==> src/rtl/alu_nibble_seq_pkg.sv <==
// Shared definitions for the nibble-serial 74S181-style ALU.
// Holds the named function selects and the sequencer state encoding.
// Imported by the nibble slice and the top-level sequencer.
package alu_nibble_seq_pkg;

  // Common 74S181 function selects (S3..S0)
  localparam logic [3:0] ALU_ADD   = 4'b1001;  // m=0: A plus B plus cin
  localparam logic [3:0] ALU_SUB   = 4'b0110;  // m=0: A + ~B + cin (subtract with cin=1)
  localparam logic [3:0] ALU_NOT_A = 4'b0000;  // m=1: ~A
  localparam logic [3:0] ALU_XNOR  = 4'b1001;  // m=1: ~(A ^ B)

  // Sequencer states
  typedef enum logic {
    ST_IDLE = 1'b0,
    ST_RUN  = 1'b1
  } state_t;

endpackage

==> src/rtl/alu_nibble_seq_alu_nibble.sv <==
// Combinational 4-bit 74S181-style slice with group propagate/generate.
// Latency: purely combinational, no state.
// No handshake; the sequencer feeds it one nibble per clock.
module alu_nibble
  import alu_nibble_seq_pkg::*;
(
  input  logic [3:0] a,
  input  logic [3:0] b,
  input  logic [3:0] s,
  input  logic       m,
  input  logic       c,
  output logic [3:0] f,
  output logic       c4,
  output logic       c3,
  output logic       p,
  output logic       g
);

  logic [3:0] t;
  logic [3:0] u;
  logic [3:0] h;
  logic [4:0] cc;

  // Per-bit propagate/generate terms, ripple carry and function output.
  // The carry chain runs in logic mode too; the sequencer masks its effects.
  always_comb begin
    t     = '0;
    u     = '0;
    h     = '0;
    f     = '0;
    cc    = '0;
    cc[0] = c;
    for (int i = 0; i < 4; i++) begin
      t[i]    = a[i] | (b[i] & s[0]) | (~b[i] & s[1]);
      u[i]    = (a[i] & ~b[i] & s[2]) | (a[i] & b[i] & s[3]);
      h[i]    = t[i] & ~u[i];
      cc[i+1] = u[i] | (t[i] & cc[i]);
      f[i]    = m ? ~h[i] : (h[i] ^ cc[i]);
    end
  end

  assign c4 = cc[4];
  assign c3 = cc[3];
  assign p  = &t;
  assign g  = u[3] | (t[3] & u[2]) | (t[3] & t[2] & u[1]) | (t[3] & t[2] & t[1] & u[0]);

endmodule

==> src/rtl/alu_nibble_seq.sv <==
// Nibble-serial WIDTH-bit 74S181-style ALU, carry rippled through a register.
// Latency: done pulses N = WIDTH/4 edges after the accepting edge (N+1 cycles incl. start).
// No backpressure: start is only sampled while idle; start while busy is dropped.
module alu_nibble_seq
  import alu_nibble_seq_pkg::*;
#(
  parameter int WIDTH = 32
) (
  input  logic               clk,
  input  logic               reset_n,
  input  logic               start,
  input  logic [WIDTH-1:0]   a,
  input  logic [WIDTH-1:0]   b,
  input  logic [3:0]         s,
  input  logic               m,
  input  logic               cin,
  output logic               busy,
  output logic               done,
  output logic [WIDTH-1:0]   result,
  output logic               cout,
  output logic               ovf,
  output logic               zero,
  output logic [WIDTH/4-1:0] grp_p,
  output logic [WIDTH/4-1:0] grp_g
);

  localparam int N  = WIDTH / 4;
  localparam int CW = (N > 1) ? $clog2(N) : 1;

  state_t          state;
  state_t          state_nxt;

  // Working registers; the visible outputs are only committed on the last
  // nibble so they hold their previous values for the whole run.
  logic [WIDTH-1:0] a_sh;
  logic [WIDTH-1:0] b_sh;
  logic [WIDTH-1:0] res_sh;
  logic [N-1:0]     p_sh;
  logic [N-1:0]     g_sh;
  logic [3:0]       s_q;
  logic             m_q;
  logic             carry_q;
  logic [CW-1:0]    cnt;

  logic [3:0]       nib_f;
  logic             nib_c4;
  logic             nib_c3;
  logic             nib_p;
  logic             nib_g;

  logic             accept;
  logic             last;
  logic [WIDTH-1:0] res_next;
  logic [N-1:0]     p_next;
  logic [N-1:0]     g_next;

  alu_nibble u_nib (
    .a  (a_sh[3:0]),
    .b  (b_sh[3:0]),
    .s  (s_q),
    .m  (m_q),
    .c  (carry_q),
    .f  (nib_f),
    .c4 (nib_c4),
    .c3 (nib_c3),
    .p  (nib_p),
    .g  (nib_g)
  );

  assign accept   = (state == ST_IDLE) && start;
  assign last     = (state == ST_RUN) && (cnt == CW'(N - 1));
  assign busy     = (state == ST_RUN);
  assign res_next = {nib_f, res_sh[WIDTH-1:4]};

  // Group terms including the nibble being computed this cycle.
  always_comb begin
    p_next      = p_sh;
    g_next      = g_sh;
    p_next[cnt] = nib_p;
    g_next[cnt] = nib_g;
  end

  // State register.
  always_ff @(posedge clk or negedge reset_n) begin
    if (!reset_n) begin
      state <= ST_IDLE;
    end else begin
      state <= state_nxt;
    end
  end

  // Next-state: idle until start, then run exactly N nibbles.
  always_comb begin
    state_nxt = state;
    case (state)
      ST_IDLE: if (start) state_nxt = ST_RUN;
      ST_RUN:  if (last)  state_nxt = ST_IDLE;
      default:            state_nxt = ST_IDLE;
    endcase
  end

  // Operand latch, nibble shifting, carry ripple and result commit.
  always_ff @(posedge clk or negedge reset_n) begin
    if (!reset_n) begin
      a_sh    <= '0;
      b_sh    <= '0;
      res_sh  <= '0;
      p_sh    <= '0;
      g_sh    <= '0;
      s_q     <= '0;
      m_q     <= 1'b0;
      carry_q <= 1'b0;
      cnt     <= '0;
      done    <= 1'b0;
      result  <= '0;
      cout    <= 1'b0;
      ovf     <= 1'b0;
      zero    <= 1'b0;
      grp_p   <= '0;
      grp_g   <= '0;
    end else begin
      done <= 1'b0;
      if (accept) begin
        a_sh    <= a;
        b_sh    <= b;
        s_q     <= s;
        m_q     <= m;
        carry_q <= cin;
        cnt     <= '0;
        res_sh  <= '0;
        p_sh    <= '0;
        g_sh    <= '0;
      end else if (state == ST_RUN) begin
        a_sh    <= a_sh >> 4;
        b_sh    <= b_sh >> 4;
        res_sh  <= res_next;
        p_sh    <= p_next;
        g_sh    <= g_next;
        carry_q <= nib_c4;
        cnt     <= cnt + CW'(1);
        if (last) begin
          done   <= 1'b1;
          result <= res_next;
          grp_p  <= p_next;
          grp_g  <= g_next;
          zero   <= (res_next == '0);
          // Carry-derived flags only mean something in arithmetic mode.
          cout   <= ~m_q & nib_c4;
          ovf    <= ~m_q & (nib_c3 ^ nib_c4);
        end
      end
    end
  end

endmodule

==> config.mk <==
export PLATFORM = asap7
export DESIGN_NAME = alu_nibble_seq
export DESIGN_NICKNAME = d
export VERILOG_FILES = /design/src/rtl/alu_nibble_seq_pkg.sv /design/src/rtl/alu_nibble_seq_alu_nibble.sv /design/src/rtl/alu_nibble_seq.sv
export SDC_FILE = /design/constraint.sdc
export NUM_CORES = 1
export LEC_CHECK = 0
export ABC_AREA = 0
export BUFFER_PORTS_ARGS = -buffer_cell BUFx4_ASAP7_75t_R
export CAP_MARGIN = 15
export CORE_ASPECT_RATIO = 1.4
export CORE_MARGIN = 0.5
export CORE_UTILIZATION = 27
export CORNER = BC
export CTS_BUF_LIST = BUFx2_ASAP7_75t_R BUFx4_ASAP7_75t_R BUFx8_ASAP7_75t_R
export CTS_CLUSTER_DIAMETER = 10
export DETAILED_ROUTE_END_ITERATION = 8
export PLACE_DENSITY_LB_ADDON = 0.25
export SETUP_SLACK_MARGIN = 2.0
export SKIP_CTS_REPAIR_TIMING = 1
export SLEW_MARGIN = 20
export SYNTH_ARGS = -nofsm -noshare
export SYNTH_HDL_FRONTEND = slang
export SYNTH_SLANG_ARGS = --single-unit
==> constraint.sdc <==
# times in ps, capacitances in fF
create_clock -name clk -period 260 [get_ports clk]
set_input_delay 65 -clock clk [delete_from_list [all_inputs] [get_ports clk]]
set_output_delay 65 -clock clk [all_outputs]
set_load 0.5 [all_outputs]
==> results of run 1 <==
power by group through the flow:
stage / sequential, uW / clock [uW] / combinational (uW)
2_1_floorplan: 2020 / 0 / 1940
3_3_place_gp: 2110 / 0 / 2370
3_5_place_dp: 2110 / 0 / 2390
4_1_cts: 2090 / 795 / 2390
5_1_grt: 2120 / 823 / 2500
6_report: 2080 / 781 / 2370
final cells by class:
class | instances | share of cell area
Inverter | 69 | 0.0205
Tap cell | 184 | 0.0358
Sequential cell | 168 | 0.425
Timing Repair Buffer | 151 | 0.104
Clock inverter | 13 | 0.0127
Clock buffer | 19 | 0.0222
Multi-Input combinational cell | 487 | 0.331
Tie cell | 168 | 0.0490
worst max-delay path, delay by kind of cell (launching register included):
kind	cells	cell delay, ps
flip-flops	1	54
buffers and inverters	2	60
layer usage:
layer | GRT usage | share of wire | wire length [um] | up-vias
M7 | 0 | 0 | 0 | -
M6 | 0 | 0 | 0 | 0
M1 | - | - | - | 3039
M2 | 0.143 | 0.39 | 1010 | 4704
M5 | 0.0205 | 0.027 | 69 | 0
M3 | 0.138 | 0.53 | 1370 | 322
M4 | 0.0179 | 0.053 | 138 | 68
sequential cells by signal (all words and copies together) (netlist names):
signal	cells
grp_g	8
p_sh	7
cnt	3
res_sh	28
s_q	4
busy	1
a_sh	32
m_q	1
cout	1
ovf	1
b_sh	32
grp_p	8
done	1
result	32
carry_q	1
g_sh	7
zero	1
how the worst max path moves through the flow:
stage / startpoint / endpoint / slack (ps) / depth (start not counted)
after global routing: busy / busy / 20 / 2
after floorplan: s_q[1] / zero / 54 / 7
after global placement: s_q[1] / p_sh[5] / 45 / 6
final: busy / busy / 28 / 2
after detailed placement: s_q[1] / zero / 44 / 7
after CTS: busy / busy / 24 / 2
cell usage after synthesis, types with 8 or more instances:
library cell | instances | share of area
AND2x2 | 16 | 0.012
AND3x1 | 8 | 0.0058
AO21x1 | 39 | 0.028
AOI21x1 | 60 | 0.058
BUFx2 | 50 | 0.030
DFFASRHQNx1 | 168 | 0.53
INVx1 | 68 | 0.025
NAND2x1 | 128 | 0.093
NOR2x1 | 9 | 0.0065
OA211x2 | 67 | 0.065
OA21x2 | 57 | 0.048
OAI21x1 | 36 | 0.035
OR3x1 | 37 | 0.027
logic make-up (layout without fill, tap and decap cells):
kind of cell    Yosys count  after routing  share of synthesized area
compound gates          270            270                      0.248
xor+xnor                  5              5                    0.00675
buf+inv                 127            252                     0.0630
flops                   168            168                      0.527
other cells               1            168                   0.000362
simple gates            212            212                      0.155
through the flow:
step | cells | hold WS, ps | utilization
floorplan | 950 | 36.9 | -
global placement | 1227 | 37.6 | 0.327
detailed placement | 1227 | 38.1 | 0.327
CTS | 1259 | 22.1 | 0.339
global route | 1259 | 21.9 | 0.339
finish | 1259 | 21.7 | 0.339
==> flow_summary.ini, run 1 <==
[run_status]
status = complete, no violations

[synth]
synth_ff_type = DFFASRHQNx1
synthesis.area_um2 = 121
synth.distinct_cells = 30
yosysWarnings = 1
synthCells = 783
ys_seq_area_frac = 0.527
synth-seq-cells = 168
avgSynthCellArea_um2 = 0.154
async_reset_ff_frac = 1.00

[global_routing]
grt_pass1_vias = 7458
grt_use_total = 0.0657
grt_first_pass_wirelength_um = 4060
grt_max_degree = 67
overflow = 0

[power_and_ir_drop]
intPower_uw = 3300
sw_frac_of_total = 0.369
p_leak_uw = 0.0710
irDropWorstVdd_mv = 11.1
clockPowerShare = 0.149
switching_power_uw = 1930
power.density_nw_per_um2 = 34900
finalPower_uw = 5230
seq_power_share = 0.398
comb_power_share = 0.453

[clocking]
numCtsBuffers = 17
cts.clk_slew.worst_paths_ps = 16
cts_sinks = 168
cts_tree = built
cts_root_buf = BUFx8
clk_latency_ps = 51
clock_path_buffers = 2
h-tree-depth = 4

[sta]
hold_viol_final = 0
fin_crit_ps = 232
rsz0062_at_grt = no
final.setup.tns_ps = 0
timing.final.crit_share = 0.893
maxClockFrequency_mhz = 4310
max_slew_margin = 0.466
worst_slack_ps = 27.8
setup_viol = 0
maxSlewViolCount = 0
worst_pin_slew_ps = 171
fin_worst_skew_ps = 4.34

[layout]
final_nets = 1135
ff_latch_area_um2 = 63.7
area_delta_synth_final_pct = 23.9
fill_cells = 2169
multiInputGateArea_um2 = 49.6
antenna_cells = 0
drive_gt1_frac = 0.314
final_cell_mix = 168 x DFFASRHQNx1, 168 x TIEHIx1, 128 x NAND2x1
final_cell_area_um2 = 150

[critical_path]
worst-r2r-setup-slack_ps = 40
start_kind = flop
worstPathArrival_ps = 167
cp_data_required_time_ps = 195
r2r_cells = 7
critical_path_class = flop to output port
regToRegEndpoint = zero
timing.rr.start = s_q[1]
cp_slowest_cell = DFFASRHQNx1
path_max_fanout = 23
cp_slowest_stage_delay_ps = 54
crit_chain = INVx3 -> BUFx4
end_kind = output port

[worst_hold_path]
hold_class = primary input to asynchronous set/reset pin

[die]
die_h_um = 26.0
core-area_um2 = 443
rows = 92
ios = 126
die_w_um = 18.9
die_area_um2 = 492
start_util = 0.273

[placement]
place_worst_setup_slack_ps = 44.2
hpwl_um = 1850
place_area_um2 = 145
port_buffers = 125
gp_congestion = 0.529

[flow_run]
drv_cap = 0

[routing]
dr.pass1.iters = 4
wirelength_um = 2580
routed-via-count = 8133
wire_per_inst_um = 2.05
via_per_inst = 6.46
drtIter0Drc = 182
final_antenna_net_count = 0
drc = 0
Power figures use the tool's default switching activity.
==> inputs of run 2 (changes only) <==
--- a/config.mk
+++ b/config.mk
@@ -8,6 +8,8 @@
 export ABC_AREA = 0
 export BUFFER_PORTS_ARGS = -buffer_cell BUFx4_ASAP7_75t_R
 export CAP_MARGIN = 15
+export CELL_PAD_IN_SITES_DETAIL_PLACEMENT = 2
+export CELL_PAD_IN_SITES_GLOBAL_PLACEMENT = 2
 export CORE_ASPECT_RATIO = 1.4
 export CORE_MARGIN = 0.5
 export CORE_UTILIZATION = 27
==> run 2 against run 1 <==
Combinational power hardly changed. Via count is 1.9% lower. Maximum frequency is 0.50% higher. Largest cell class unchanged. Routed wire length is 3.8% higher. Sequential cell count stayed put. Power is 0.96% lower. Critical path type unchanged. Worst hold slack worse by 1.8 ps. Cell area is 0.82% lower.
==> flow_summary.ini, run 2 (synthesis results as in run 1) <==
[run_status]
status = complete, no violations

[layout]
reg_top3 = a_sh (32), b_sh (32), result (32)
final_nets = 1129
fill_cells = 2420
antenna_cells = 0
area_delta_synth_final_pct = 22.9
final-instance-count-excl-fill = 1253
drive_gt1_frac = 0.311
final_cell_area_um2 = 149
final_cell_mix = 168 x DFFASRHQNx1, 168 x TIEHIx1, 128 x NAND2x1

[placement]
gp_congestion = 0.515
place_area_um2 = 144
port_buffers = 125
place_inst = 1221
hpwl_um = 1900

[power_and_ir_drop]
irDropWorstVdd_mv = 5.99
power.density_nw_per_um2 = 34800
finalPower_uw = 5180
p_leak_uw = 0.0699

[sta]
final.setup.tns_ps = 0
setup_viol = 0
rsz0062_at_grt = no
maxClockFrequency_mhz = 4330
max_slew_margin = 0.488
fin_crit_ps = 231
timing.final.crit_share = 0.889
maxSlewViolCount = 0
fin_worst_skew_ps = 4.82
worst_pin_slew_ps = 164
hold_viol_final = 0

[critical_path]
cp_data_required_time_ps = 195
cp_slowest_cell = DFFASRHQNx1
end_kind = output port
crit_chain = INVx3 -> BUFx4
r2r_cells = 3
worstPathArrival_ps = 166
start_kind = flop
path_max_fanout = 23
critical_path_class = flop to output port
cp_slowest_stage_delay_ps = 54

[die]
die_w_um = 18.9
core-area_um2 = 443
start_util = 0.273
rows = 92
die_h_um = 26.0
ios = 126
die_area_um2 = 492

[flow_run]
drv_cap = 0

[clocking]
cts.clk_slew.worst_paths_ps = 15
cts_sinks = 168
numCtsBuffers = 17
h-tree-depth = 4
cts_root_buf = BUFx8
clk_latency_ps = 51
clock_path_buffers = 2
cts_tree = built

[routing]
wirelength_um = 2680
drc = 0
wire_per_inst_um = 2.14
via_per_inst = 6.37
dr.pass1.iters = 4
final_antenna_net_count = 0
routed-via-count = 7977
drtIter0Drc = 209

[global_routing]
grt_max_degree = 67
grt_use_total = 0.0682
grtUsagem3 = 0.147
grt_pass1_vias = 7932
use_m2 = 0.145
grt_first_pass_wirelength_um = 4250
grtUsagem4 = 0.0227
busiest_layer = M3
overflow = 0

[worst_hold_path]
hold_class = primary input to asynchronous set/reset pin
## run 2: worst max-delay path: cells and delay by family (launching register included)
| family | cells | cell delay (ps) |
|---|---|---|
| buffers and inverters | 2 | 59 |
| flip-flops | 1 | 54 |
## run 2: layout make-up
| cell class | instances | area (um2) | area share |
|---|---|---|---|
| sequential | 168 | 63.7 | 0.428 |
| multi-input combinational | 487 | 49.6 | 0.334 |
| timing repair buffer | 145 | 14.9 | 0.100 |
| tie | 168 | 7.35 | 0.0494 |
| tap | 184 | 5.37 | 0.0361 |
| clock buffer | 19 | 3.12 | 0.0210 |
| inverter | 69 | 3.08 | 0.0207 |
| clock inverter | 13 | 1.59 | 0.0107 |
## run 2: power breakdown
group,switching [uW],leakage [uW],internal (uW)
Combinational,1100,0.0469,1270
Clock,393,0.00355,337
Sequential,423,0.0194,1660
Total,1910,0.0699,3260
## run 2: final timing paths
check                         start        to  slack (ps)
min reg2reg                a_sh[16]  a_sh[12]          36
max                            busy      busy          29
max reg2reg                    busy    s_q[1]          35
min                         reset_n  a_sh[30]          20
min in group clk               s[3]    s_q[3]          33
max in group asynchronous   reset_n   b_sh[0]         159
## run 2: stage by stage
step / utilization / hold WS (ps) / setup WS, ps
4_1_cts: 0.336 / 18.4 / 24.4
3_5_place_dp: 0.325 / 38.5 / 43.0
3_3_place_gp: 0.325 / 37.9 / 44.7
5_1_grt: 0.336 / 16.6 / 20.3
6_report: 0.336 / 19.9 / 29.0
2_1_floorplan: - / 36.9 / 53.5
## run 2: layer usage
metal  vias to the layer above  routed length [um]
M5                           0                  55
M3                         277                1430
M1                        3027                   -
M4                          55                 146
M7                           -                   0
M2                        4618                1050
M6                           0                   0
